### config.mk
export PLATFORM = asap7
export DESIGN_NAME = or16_bist
export DESIGN_NICKNAME = d
export VERILOG_FILES = /design/src/rtl/or16_bist.sv
export SDC_FILE = /design/constraint.sdc
export NUM_CORES = 1
export LEC_CHECK = 0
export ABC_AREA = 1
export BUFFER_PORTS_ARGS = -buffer_cell BUFx2_ASAP7_75t_R
export CAP_MARGIN = 0
export CORE_MARGIN = 1.5
export CORE_UTILIZATION = 45
export CORNER = BC
export DETAILED_ROUTE_END_ITERATION = 16
export GPL_TIMING_DRIVEN = 0
export PLACE_DENSITY = 0.72
export SYNTH_ARGS = -nofsm -noshare
export SYNTH_HDL_FRONTEND = slang
export SYNTH_SLANG_ARGS = --single-unit
### constraint.sdc
# times in ps, capacitances in fF
create_clock -name CLK -period 220 [get_ports CLK]
set_clock_uncertainty 10 [all_clocks]
set_input_delay 11 -clock CLK [delete_from_list [all_inputs] [get_ports CLK]]
set_output_delay 11 -clock CLK [all_outputs]
set_load 0.5 [all_outputs]
### src/rtl/or16_bist.sv
// or16_bist: self-test sequencer for a WIDTH-bit bitwise OR unit.
// It sweeps operand A (outer) and B (inner) exhaustively, holds each vector
// for SETTLE_CYC+1 cycles, then checks the unit's result against A|B.
// Mismatches are counted (saturating), and the first failing vector is captured.
module or16_bist #(
  parameter int               WIDTH      = 16,
  parameter logic [WIDTH-1:0] A_LAST     = {WIDTH{1'b1}},
  parameter logic [WIDTH-1:0] B_LAST     = {WIDTH{1'b1}},
  parameter int               SETTLE_CYC = 1
) (
  input  logic             CLK,
  input  logic             RST,
  input  logic             START,
  input  logic             ABORT,
  output logic [WIDTH-1:0] A,
  output logic [WIDTH-1:0] B,
  input  logic [WIDTH-1:0] OUT_DUT,
  output logic             BUSY,
  output logic             DONE,
  output logic             PASS,
  output logic [15:0]      ERR_COUNT,
  output logic [WIDTH-1:0] FAIL_A,
  output logic [WIDTH-1:0] FAIL_B,
  output logic [WIDTH-1:0] FAIL_OUT
);

  // Settle counter is sized to hold SETTLE_CYC; at least one bit wide.
  localparam int CW = (SETTLE_CYC > 0) ? $clog2(SETTLE_CYC + 1) : 1;
  localparam logic [CW-1:0] SETTLE_LD = CW'(SETTLE_CYC);

  localparam logic [1:0] ST_IDLE = 2'd0;
  localparam logic [1:0] ST_RUN  = 2'd1;
  localparam logic [1:0] ST_DONE = 2'd2;

  logic [1:0]       r_state;
  logic [CW-1:0]    r_cnt;
  logic [WIDTH-1:0] r_a;
  logic [WIDTH-1:0] r_b;
  logic             r_busy;
  logic             r_done;
  logic             r_pass;
  logic [15:0]      r_err;
  logic [WIDTH-1:0] r_fail_a;
  logic [WIDTH-1:0] r_fail_b;
  logic [WIDTH-1:0] r_fail_out;

  logic [WIDTH-1:0] w_expect;
  logic             w_check;
  logic             w_mismatch;
  logic             w_first;
  logic [15:0]      w_err_inc;
  logic             w_last_a;
  logic             w_last_b;
  logic             w_clean_end;

  // Compare the unit's result against the golden OR and prepare the error update.
  always_comb begin
    w_expect    = r_a | r_b;
    w_check     = (r_cnt == {CW{1'b0}});
    w_mismatch  = (OUT_DUT != w_expect);
    w_first     = w_mismatch && (r_err == 16'd0);
    if (r_err == 16'hFFFF) begin
      w_err_inc = r_err;
    end else begin
      w_err_inc = r_err + 16'd1;
    end
    w_last_a    = (r_a == A_LAST);
    w_last_b    = (r_b == B_LAST);
    // Error count after this check cycle is still zero.
    w_clean_end = (r_err == 16'd0) && !w_mismatch;
  end

  // Sequencer: start/abort handling, vector hold, compare and sweep advance.
  always_ff @(posedge CLK or posedge RST) begin
    if (RST) begin
      r_state    <= ST_IDLE;
      r_cnt      <= {CW{1'b0}};
      r_a        <= {WIDTH{1'b0}};
      r_b        <= {WIDTH{1'b0}};
      r_busy     <= 1'b0;
      r_done     <= 1'b0;
      r_pass     <= 1'b0;
      r_err      <= 16'd0;
      r_fail_a   <= {WIDTH{1'b0}};
      r_fail_b   <= {WIDTH{1'b0}};
      r_fail_out <= {WIDTH{1'b0}};
    end else if (ABORT) begin
      // Operands, count and first-fail capture are kept for debug.
      r_state <= ST_IDLE;
      r_busy  <= 1'b0;
      r_done  <= 1'b0;
      r_pass  <= 1'b0;
    end else begin
      case (r_state)
        ST_IDLE, ST_DONE: begin
          if (START) begin
            r_state    <= ST_RUN;
            r_cnt      <= SETTLE_LD;
            r_a        <= {WIDTH{1'b0}};
            r_b        <= {WIDTH{1'b0}};
            r_busy     <= 1'b1;
            r_done     <= 1'b0;
            r_pass     <= 1'b0;
            r_err      <= 16'd0;
            r_fail_a   <= {WIDTH{1'b0}};
            r_fail_b   <= {WIDTH{1'b0}};
            r_fail_out <= {WIDTH{1'b0}};
          end else begin
            r_state <= r_state;
          end
        end
        ST_RUN: begin
          if (!w_check) begin
            r_cnt <= r_cnt - CW'(1);
          end else begin
            if (w_mismatch) begin
              r_err <= w_err_inc;
              if (w_first) begin
                r_fail_a   <= r_a;
                r_fail_b   <= r_b;
                r_fail_out <= OUT_DUT;
              end else begin
                r_fail_a <= r_fail_a;
              end
            end else begin
              r_err <= r_err;
            end
            r_cnt <= SETTLE_LD;
            if (!w_last_b) begin
              r_b <= r_b + WIDTH'(1);
            end else if (!w_last_a) begin
              r_b <= {WIDTH{1'b0}};
              r_a <= r_a + WIDTH'(1);
            end else begin
              // Terminal vector checked: operands stay on it.
              r_state <= ST_DONE;
              r_busy  <= 1'b0;
              r_done  <= 1'b1;
              r_pass  <= w_clean_end;
            end
          end
        end
        default: begin
          r_state <= ST_IDLE;
          r_busy  <= 1'b0;
          r_done  <= 1'b0;
          r_pass  <= 1'b0;
        end
      endcase
    end
  end

  assign A         = r_a;
  assign B         = r_b;
  assign BUSY      = r_busy;
  assign DONE      = r_done;
  assign PASS      = r_pass;
  assign ERR_COUNT = r_err;
  assign FAIL_A    = r_fail_a;
  assign FAIL_B    = r_fail_b;
  assign FAIL_OUT  = r_fail_out;

endmodule

# Word level (Yosys, flattened, before mapping)
# Index checks and enable logic that the tools add are counted.
# totals
regBits	102
inputBits	20
out_inout_bits	99
elab_cells	98
# classes
addsub	4
eq_ne	18
muxes	50
bitwise	2
n_reduce_logical	13
# ops
op	n
2-to-1 mux 16 bit	19
one-hot mux 16 bit (2 select lines)	6
adder 16 x 1 -> 16 bit, second input constant	3
equality test 16 bit, second input constant	3
AND reduction 6 bit	3
zero test 16 bit	1
inequality test 16 bit	1
OR 16 bit	1
2-to-1 mux 1 bit	15
inequality test 3 bit, second input constant	5
inequality test 2 bit, second input constant	7
2-to-1 mux 2 bit	5
one-hot mux 1 bit (2 select lines)	4
AND reduction 5 bit	1
one-hot mux 2 bit (2 select lines)	1
AND reduction 4 bit	1
AND reduction 3 bit	1
equality test 2 x 1 -> 1 bit, second input constant	1
equality test 2 bit, second input constant	1
logical AND 1 bit	2
zero test 2 bit	1
nonzero test 2 bit	1
OR reduction 2 bit	1
zero test 1 bit	1
other kinds (2)	2

# Logic depth before layout (Yosys ltp)
# Gate-level depths: netlist of the first run.
# depth
depth_word	9
mapped_depth	12
mapped_depth_nobuf	10

# Worst setup path before layout of the first run
# No wires, ideal clock.
# synth_path
path_kind	reg-to-reg
from	reg r_b[0], in the netlist B[0]
to	reg r_a[15], in the netlist A[15]
setup_ps	15.3
arrival_time_ps	231.2
path_slack_ps	-36.5
path_stages_with_launch	12
path_buffers	1
period_less_slack_ps	256.5
cell_sequence	DFFASRHQNx1 NOR2x2 AND2x4 NAND2x2 NOR2x2 NAND2x2 INVx1 AO21x1 NAND2x2 BUFx6f NAND2x1 OAI21x1
# synth_between
elab_chain_cells	3
# synth_rtl
item	line	rtl
start, declared	38	logic [WIDTH-1:0] r_b;
start signal, assigned	79	r_b <= {WIDTH{1'b0}};
start signal, assigned	100	r_b <= {WIDTH{1'b0}};
start signal, assigned	130	r_b <= r_b + WIDTH'(1);
equality test 16 bit	68	w_last_b = (r_b == B_LAST);
inequality test 2 bit (no line)	--	
AND reduction 6 bit (no line)	--	
end signal, assigned	78	r_a <= {WIDTH{1'b0}};
end signal, assigned	99	r_a <= {WIDTH{1'b0}};
end signal, assigned	133	r_a <= r_a + WIDTH'(1);
end, declared	37	logic [WIDTH-1:0] r_a;
# No other way between the ends.
# A chain may end at the register's enable or synchronous reset.

# Final worst setup path of the first run
# layout_path
from	reg r_a[12], in the netlist A[12]
to	reg r_fail_a[12], in the netlist FAIL_A[12]
# layout_between
elab_chain_cells	5
elab_cells_between_ends	10
classes_between	eq/ne: 3; mux: 4; bitwise: 1; reduce/logical: 2
# layout_rtl
item	line	rtl
OR 16 bit	58	w_expect = r_a | r_b;
inequality test 16 bit	60	w_mismatch = (OUT_DUT != w_expect);
logical AND 1 bit	61	w_first = w_mismatch && (r_err == 16'd0);
inequality test 2 bit (no line)	--	
AND reduction 6 bit (no line)	--	
end signal, assigned	84	r_fail_a <= {WIDTH{1'b0}};
end signal, assigned	105	r_fail_a <= {WIDTH{1'b0}};
end signal, assigned	119	r_fail_a <= r_a;
end, declared	43	logic [WIDTH-1:0] r_fail_a;
# Several ways; a longest one is shown, not always the timed one. The select of a mux whose other input is x is not followed.

==> impl_metrics.csv, run 1 <==
group,metric,value,unit
drt,vias,8719,
timing,whs,3.712,ps
floorplan,die_y,18.65,um
worst_setup_path,r2r_cells,11,
worst_setup_path,r2r_slack,-30,ps
placed_design,port_buffers,118,
worst_setup_path,r2r-start,"A[12]",
worst_setup_path,cpMostUsedCell,"NAND2x1",
clocking,clockBufferDepth,2,
timing,hold_viol_final,0,
synth,ys_seq_area_frac,0.3440,
drt,wl_m3,1388,um
pwr,leakage,87.68,nW
synth,yosysUniqueCellTypes,31,
timing,max_freq,4.006,GHz
drt,ant_nets,0,
worst_setup_path,start_kind,"flip-flop",
hold_path,hold_class,"input port to async pin",
clocking,cts-buffers-inserted,9,
finish,multi_input_area,63.57,um2
global_route,grt_pass1_vias,7911,
clocking,cts.clk_slew.worst_paths,22,ps
timing,rsz0062_at_grt,"true",
worst_setup_path,slowest_delay,54,ps
global_route,grt_usage,0.09655,
finish,diodes,0,
worst_setup_path,critical_path_class,"flip-flop to flip-flop",
pwr,finalPower,3.770,mW
timing,fin_ws,-29.66,ps
finish,layout.nets,1236,
drt,via_per_inst,6.531,
finish,seqCellArea,37.91,um2
drt,drt-m2-wl,1022,um
worst_setup_path,cp_top_family,"simple AND/OR/NAND/NOR gates",
drt,wl_m4,314,um
global_route,grt_max_degree,41,
clocking,h-tree-depth,3,
worst_setup_path,startpoint,"A[12]",
worst_setup_path,crit_arrival,278,ps
floorplan,ios,119,
timing,timing.setup.tns,-2411,ps
timing,tightestPinTransition,80.44,ps
worst_setup_path,critPathCaptureType,"flip-flop",
timing,slew_violations,0,
floorplan,start_util,0.4589,
drt,post-route-drc-count,0,
placed_design,place_area,129.3,um2
worst_setup_path,crit_path_top_delay_cell,"DFFASRHQNx1",
placed_design,gp_congestion,0.5534,
finish,fin_area,145.4,um2
clocking,cts_sinks,100,
worst_setup_path,cp.required,248,ps
placed_design,dp_hpwl,1998,um
drt,routed_wl,2795,um
worst_setup_path,r2r_end,"FAIL_A[12]",
clocking,clk_latency,51,ps
pwr,power_density,25930,mW/mm2
finish,fillers,1293,
floorplan,rows,57,
synth,synth_cells,855,
flow_run,max_cap_viol_count,0,
timing,slew_headroom,0.7486,
worst_setup_path,worstPathMaxFanout,10,
global_route,grt_pass1_wl,4267,um
synth,synth.avg_cell_area,0.1289,um2
floorplan,dieArea,347.8,um2
worst_setup_path,cp_num_buf_inv,2,
finish,drive_above_1_share,0.3514,
drt,wl_per_cell,2.094,um
worst_setup_path,worstPathCellList,"NAND2x1 -> XOR2x2 -> NAND2x1 -> NOR2x1 -> NAND2x1 -> NOR2x1 -> AOI21x1 -> BUFx6f -> BUFx12f -> NAND3x1 -> NAND2x1",
synth,yosys_warnings,1,
drt,first_iter_violations,148,
timing,setup-violations-final,99,
worst_setup_path,setup.worst_path.end,"FAIL_A[12]",
finish,synthToLayoutAreaGrowth,31.94,%
finish,fin_util,0.6054,
synth,ys_ff_latch,100,
floorplan,core-area,240.2,um2
clocking,cts_tree,"done",
timing,layout_min_cycle_time,249.7,ps
synth,syn-cell-area,110.2,um2
pwr,ir_worst_vdd,14.69,mV
clocking,cts_root_buf,"BUFx4",
global_route,overflow,0,
run_status,violations,"setup timing",
timing,period_share,1.135,
floorplan,die_w,18.65,um
drt,firstDrtPassIters,4,
run_status,status,"finished, violations left",
worst_setup_path,cp.depth,11,
## cell usage in the layout (no fill, tap or decap), drive strengths merged, types with 4 or more instances in the layout
master,n
AND2,11
AND3,68
AND4,4
AO21,27
AOI21,18
BUF,315
DFFASRHQN,100
INV,140
NAND2,147
NAND3,63
NOR2,60
OA21,10
OAI21,116
TIEHI,100
XOR2,32
## sequential cells by signal, indices dropped and copies added (netlist names)
name       cells
B             16
FAIL_B        16
r_cnt          1
ERR_COUNT     16
PASS           1
FAIL_A        16
A             16
BUSY           1
FAIL_OUT      16
DONE           1
## cell usage after synthesis (all sizes together)
library cell / n / area (um2)
XOR2: 32 / 5.132
OR3: 3 / 0.2624
AO21: 27 / 2.377
NOR3: 1 / 0.1604
NAND3: 63 / 10.10
OR2: 2 / 0.1750
AND4: 4 / 0.4082
AOI21: 18 / 2.100
NOR2: 60 / 5.657
AO32: 1 / 0.1166
DFFASRHQN: 100 / 37.91
INV: 136 / 6.124
TIEHI: 1 / 0.04374
OAI21: 116 / 13.53
OR4: 3 / 0.3062
AND3: 68 / 5.963
BUF: 52 / 4.709
AND2: 11 / 1.021
OA21: 10 / 1.021
NAND2: 147 / 13.09
## worst min-delay path by stage
stage,startpoint,to,cells past startpoint
2_1_floorplan,START,BUSY,2
3_3_place_gp,START,BUSY,3
3_5_place_dp,START,BUSY,3
4_1_cts,OUT_DUT[8],FAIL_OUT[8],6
5_1_grt,OUT_DUT[3],FAIL_OUT[3],6
6_report,RST,FAIL_OUT[9],6
## tightest hold or removal path: stages
cell,delay (ps)
BUFx2,10
BUFx2,12
BUFx2,12
BUFx2,13
INVx2,11
BUFx16f,19
## cells by family after synthesis
kind of cell | synth area share
AOI/OAI and AO/OA | 0.1737
other | 0.0003969
buffers and inverters | 0.09829
DFF | 0.3440
and+or+nand+nor | 0.3371
xor gates and xnor gates | 0.04657
## power breakdown
part	leakage [nW]	internal, mW	switching [mW]
clock	1.39	0.168	0.249
combinational	76.0	1.09	1.58
sequential	10.3	0.619	0.0663
## cell type report
class                   count  area share
inverters                 136     0.04282
tie cells                 100     0.03008
plain buffers              51     0.04532
well taps                 114     0.02286
clock buffers              12    0.009626
multi-input cells         566      0.4372
repair buffers            252      0.1489
clock inverters             4    0.002507
flip-flops and latches    100      0.2607
## metrics by stage
stage                     setup slack, ps  instances
after floorplan                    -27.91        954
after global placement             -57.24       1186
after CTS                          -28.87       1315
after detailed placement           -45.28       1188
after global routing               -35.95       1335
final                              -29.66       1335
## repair_timing
item	CTS	global route
setup endpoints to repair	99	100
hold buffers	42	0
pin swaps	37	26
gates cloned	10	1
gates resized for setup	69	14
hold endpoints to repair	43	0
setup buffers	60	19
## metal layers
layer	vias to the layer above	share of wire	global-route usage
M1	3320	-	-
M2	4818	0.37	0.2216
M3	499	0.50	0.2009
M4	82	0.11	0.02745
M5	0	0.025	0.01889
M6	0	0	0
M7	-	0	0
(Power assumes the default switching activity.)
==> run 2: changes to the inputs <==
- CELL_PAD_IN_SITES_DETAIL_PLACEMENT: default -> 1
- CELL_PAD_IN_SITES_GLOBAL_PLACEMENT: default -> 1
- PLACE_DENSITY: 0.72 -> 0.84
- SLEW_MARGIN: default -> 20
- clock period: 220 -> 280 ps (I/O delays scaled with it)
==> run 2 against run 1 <==
Compared with the run above:
- the flow now finishes without violations
- register-to-register slack better by 35 ps
- first-iteration DRC count down 8.8%
- non-clock buffer count down 69
- final area down 7.8%
- hold slack worse by 1.4 ps
- via count down 2.4%
- die area unchanged
- count of clock-buffer cells in the layout down 1
- sequential power down 20%
- flip-flop and latch count unchanged
- combinational power down 36%
- critical path type unchanged
- largest cell class unchanged
==> impl_metrics.csv, run 2 (synthesis gave the netlist of run 1 again) <==
group,metric,value,unit
placed_design,place_area,127.1,um2
timing,slew_headroom,0.6801,
drt,firstDrtPassIters,4,
floorplan,die_y,18.65,um
placed_design,gp_congestion,0.5724,
floorplan,die_w,18.65,um
global_route,grt_usage,0.09886,
finish,diodes,0,
clocking,h-tree-depth,3,
timing,rsz0062_at_grt,"false",
worst_setup_path,worstPathMaxFanout,10,
placed_design,place_ws,-2.177,ps
clocking,cts_tree,"done",
global_route,grt_pass1_wl,4366,um
worst_setup_path,cp.required,307,ps
finish,drive_above_1_share,0.2867,
placed_design,dp_cells,1188,
finish,final_cell_mix,"BUFx2 (187), NAND2x1 (143), INVx1 (125), OAI21x1 (116)",
finish,final_cells,1265,
pwr,power_density,19200,mW/mm2
drt,post-route-drc-count,0,
pwr,ir_worst_vdd,8.015,mV
floorplan,ios,119,
global_route,overflow,0,
clocking,cts_sinks,100,
worst_setup_path,critical_path_class,"flip-flop to flip-flop",
worst_setup_path,r2r_slack,5,ps
worst_setup_path,start_kind,"flip-flop",
floorplan,dieArea,347.8,um2
drt,vias,8507,
clocking,clockBufferDepth,2,
finish,layout.nets,1167,
timing,setup-violations-final,0,
finish,synthToLayoutAreaGrowth,21.66,%
global_route,grt_max_degree,48,
timing,slew_violations,0,
clocking,cts-buffers-inserted,9,
drt,first_iter_violations,135,
worst_setup_path,slowest_delay,60,ps
floorplan,rows,57,
finish,final_common_cell,"BUFx2",
worst_setup_path,r2r_cells,10,
finish,fillers,1846,
worst_setup_path,crit_path_top_delay_cell,"DFFASRHQNx1",
clocking,cts_root_buf,"BUFx4",
timing,tightestPinTransition,102.4,ps
hold_path,hold_class,"input port to async pin",
pwr,finalPower,2.574,mW
floorplan,start_util,0.4589,
timing,period_share,0.9806,
timing,layout_min_cycle_time,274.6,ps
placed_design,port_buffers,118,
drt,wl_per_cell,2.250,um
drt,via_per_inst,6.725,
global_route,grt_pass1_vias,7995,
worst_setup_path,r2r_end,"B[1]",
drt,routed_wl,2846,um
timing,hold_viol_final,0,
worst_setup_path,r2r-start,"A[0]",
finish,fin_area,134.1,um2
placed_design,dp_hpwl,2150,um
timing,whs,2.322,ps
pwr,leakage,73.57,nW
clocking,cts.clk_slew.worst_paths,24,ps
flow_run,max_cap_viol_count,0,
timing,fin_ws,5.430,ps
timing,max_freq,3.642,GHz
clocking,clk_latency,52,ps
finish,multi_input_area,61.69,um2
drt,ant_nets,0,
finish,seqCellArea,37.91,um2
run_status,status,"finished clean",
worst_setup_path,worstPathCellList,"NOR2x2 -> NAND2x2 -> NOR2x2 -> NAND3x2 -> NOR2x1 -> AOI21x1 -> BUFx6f -> BUFx2 -> OAI21x1 -> OAI21x1",
worst_setup_path,crit_arrival,302,ps
floorplan,core-area,240.2,um2
worst_setup_path,critPathCaptureType,"flip-flop",
==> run 2: changes by cell type in the layout (fill, tap and decap cells not counted), sizes merged <==
| cell | before | now |
|---|---|---|
| BUF | 315 | 245 |
==> run 2: repair_timing <==
action	4_1_cts	5_1_grt
pin swaps	0	4
gates resized for setup	0	8
setup endpoints to repair	53	77
hold buffers	41	0
hold endpoints to repair	120	0
cloned	0	0
setup buffers	2	19
==> run 2: worst max path at each step <==
stage	startpoint	end	slack (ps)
after floorplan	B[0]	A[15]	24
after global placement	RST	ERR_COUNT[7]	-2
after detailed placement	A[0]	A[14]	-2
after CTS	B[1]	B[2]	1
after global routing	A[0]	A[15]	0.003
final	A[0]	B[1]	5
==> run 2: through the flow <==
stage,TNS (ps),utilization
6_report,0,0.5582
5_1_grt,0,0.5582
4_1_cts,0,0.5496
3_5_place_dp,-17.76,0.5294
3_3_place_gp,-19.91,0.5266
2_1_floorplan,0,-
==> run 2: worst max-delay path: cells and delay by family (launching register included) <==
family          cells  cell delay (ps)
flops               1               60
simple gates        5               94
buf+inv             2               52
compound gates      3               37
==> run 2: layer usage <==
layer / vias up / wire (um) / track usage
M7: - / 0 / 0
M6: 0 / 0 / 0
M5: 0 / 67 / 0.01947
M4: 73 / 265 / 0.02385
M3: 447 / 1431 / 0.2085
M2: 4804 / 1081 / 0.2275
M1: 3183 / - / -
==> run 2: power breakdown <==
part	total, mW	internal, mW	switching (mW)	leakage [nW]
clock network	0.325	0.128	0.197	1.36
registers	0.548	0.487	0.0612	10.3
logic	1.70	0.566	1.13	61.9
total	2.57	1.18	1.39	73.6
==> run 2: final cells by class <==
type,instances,share of cell area
buffer,52,0.03610
tie,100,0.03262
sequential,100,0.2827
clock inverter,4,0.002827
multi-input combinational,566,0.4601
timing repair buffer,182,0.1049
inverter,136,0.04600
tap,114,0.02479
clock buffer,11,0.009896
==> run 3: changes to the inputs <==
==> constraint.sdc (replaced) <==
# times in ps, capacitances in fF
create_clock -name CLK -period 280 [get_ports CLK]
set_clock_uncertainty 10 [all_clocks]
set_input_delay 56 -clock CLK [delete_from_list [all_inputs] [get_ports CLK]]
set_output_delay 56 -clock CLK [all_outputs]
set_load 0.5 [all_outputs]
==> run 3 against run 2 <==
Compared with the run above:
- non-clock buffer count is 41 lower
- first-iteration DRC count fell by 26%
- worst setup slack worse by 0.59 ps
- die area is the same
- sequential share of layout area grew 0.66 points
- power is 1.1% lower
- cell count is 3.2% lower
- sequential power hardly changed
- combinational power about the same
- count of clock-buffer cells in the layout is the same
- critical path depth stayed put
- largest cell class unchanged
- highest routed layer unchanged
==> impl_metrics.csv, run 3 (synthesis gave the netlist of run 1 again) <==
group,metric,value,unit
floorplan,ios,119,
timing,slew_violations,0,
pwr,power_density,19420,mW/mm2
worst_setup_path,slowest_delay,60,ps
clocking,h-tree-depth,3,
worst_setup_path,critPathCaptureType,"flip-flop",
clocking,clk_latency,52,ps
finish,layout.nets,1126,
worst_setup_path,worstPathMaxFanout,10,
drt,drt-m2-wl,1061,um
drt,wl_m4,250,um
pwr,ir_worst_vdd,8.075,mV
run_status,status,"finished clean",
floorplan,dieArea,347.8,um2
timing,slew_headroom,0.7096,
drt,wl_m3,1348,um
worst_setup_path,cp_top_family,"simple AND/OR/NAND/NOR gates",
timing,max_freq,3.634,GHz
clocking,cts_tree,"done",
hold_path,hold_class,"input port to async pin",
timing,setup-violations-final,0,
flow_run,max_cap_viol_count,0,
timing,period_share,0.9827,
global_route,grt_pass1_vias,7746,
timing,whs,4.568,ps
clocking,cts_root_buf,"BUFx4",
worst_setup_path,crit_path_top_delay_cell,"DFFASRHQNx1",
finish,fillers,1813,
drt,ant_nets,0,
worst_setup_path,cp.required,307,ps
worst_setup_path,cp_num_buf_inv,2,
finish,fin_area,131.0,um2
global_route,grt_pass1_wl,4180,um
drt,vias,8222,
floorplan,die_y,18.65,um
worst_setup_path,crit_arrival,302,ps
drt,post-route-drc-count,0,
clocking,cts-buffers-inserted,9,
floorplan,rows,57,
worst_setup_path,critical_path_class,"flip-flop to flip-flop",
clocking,cts.clk_slew.worst_paths,28,ps
worst_setup_path,worstPathCellList,"NOR2x2 -> NAND2x2 -> NOR2x2 -> NAND3x2 -> NOR2x1 -> AOI21x1 -> BUFx6f -> BUFx2 -> OAI21x1 -> OAI21x1",
placed_design,port_buffers,118,
finish,final_cell_mix,"BUFx2 (148), NAND2x1 (143), INVx1 (125), OAI21x1 (116)",
timing,layout_min_cycle_time,275.2,ps
drt,first_iter_violations,100,
floorplan,start_util,0.4589,
finish,diodes,0,
global_route,overflow,0,
timing,rsz0062_at_grt,"true",
finish,synthToLayoutAreaGrowth,18.89,%
finish,final_common_cell,"BUFx2",
timing,tightestPinTransition,92.92,ps
placed_design,gp_congestion,0.5724,
global_route,grt_max_degree,48,
clocking,clockBufferDepth,2,
drt,wl_per_cell,2.224,um
drt,firstDrtPassIters,4,
global_route,grt_usage,0.09472,
finish,drive_above_1_share,0.2604,
placed_design,dp_hpwl,2150,um
timing,hold_viol_final,0,
floorplan,die_w,18.65,um
clocking,cts_sinks,100,
drt,via_per_inst,6.717,
floorplan,core-area,240.2,um2
worst_setup_path,start_kind,"flip-flop",
drt,top_layer,"M5",
drt,routed_wl,2722,um
pwr,finalPower,2.545,mW
placed_design,place_area,127.1,um2
pwr,leakage,71.60,nW
run 3: power by group:
part	internal, mW	switching, mW	leakage (nW)
Clock	0.128	0.196	1.36
Combinational	0.552	1.12	60.0
Sequential	0.487	0.0604	10.3
run 3: path summary, 6_finish.rpt:
path | from | end | slack, ps | cells after the start
worst max register to register | A[0] | B[1] | 5 | 10
min in group CLK | START | BUSY | 10 | 3
max in group asynchronous | RST | A[10] | 189 | 4
worst max-delay path | A[0] | B[1] | 5 | 10
worst min-delay path | RST | FAIL_B[1] | 5 | 3
worst min register to register | B[3] | B[3] | 32 | 1
run 3: timing repair:
action,in CTS,in global routing
setup buffers,2,18
setup endpoints to repair,53,76
endpoints found under the hold margin,9,0
hold buffers,1,0
gates resized for setup,0,6
pin swaps,0,4
run 3: area by class of cell:
class,instances,area (um2),share of cell area
well taps,114,3.324,0.02537
clock buffers,11,1.327,0.01013
multi-input cells,566,61.69,0.4708
repair buffers,141,11.07,0.08446
plain buffers,52,4.797,0.03661
inverters,136,6.167,0.04707
clock inverters,4,0.3791,0.002893
tie cells,100,4.374,0.03338
flip-flops and latches,100,37.91,0.2893
run 3: per-layer routing:
metal	global-route usage	vias to the layer above
M6	0	0
M3	0.1970	408
M2	0.2201	4636
M4	0.02464	77
M5	0.01819	0
M7	0	-
M1	-	3101
run 3: through the flow:
stage          TNS [ps]  utilization  cells  setup WS (ps)
2_1_floorplan         0            -    954          23.51
3_3_place_gp      -3820       0.5266   1186         -44.23
3_5_place_dp     -17.76       0.5294   1188         -2.177
4_1_cts               0       0.5375   1206          1.173
5_1_grt          -12.47       0.5456   1224         -2.047
6_report              0       0.5456   1224          4.843
run 3: tightest hold or removal path, delay by kind of cell:
family,cells,cell delay [ps]
buf+inv,3,38
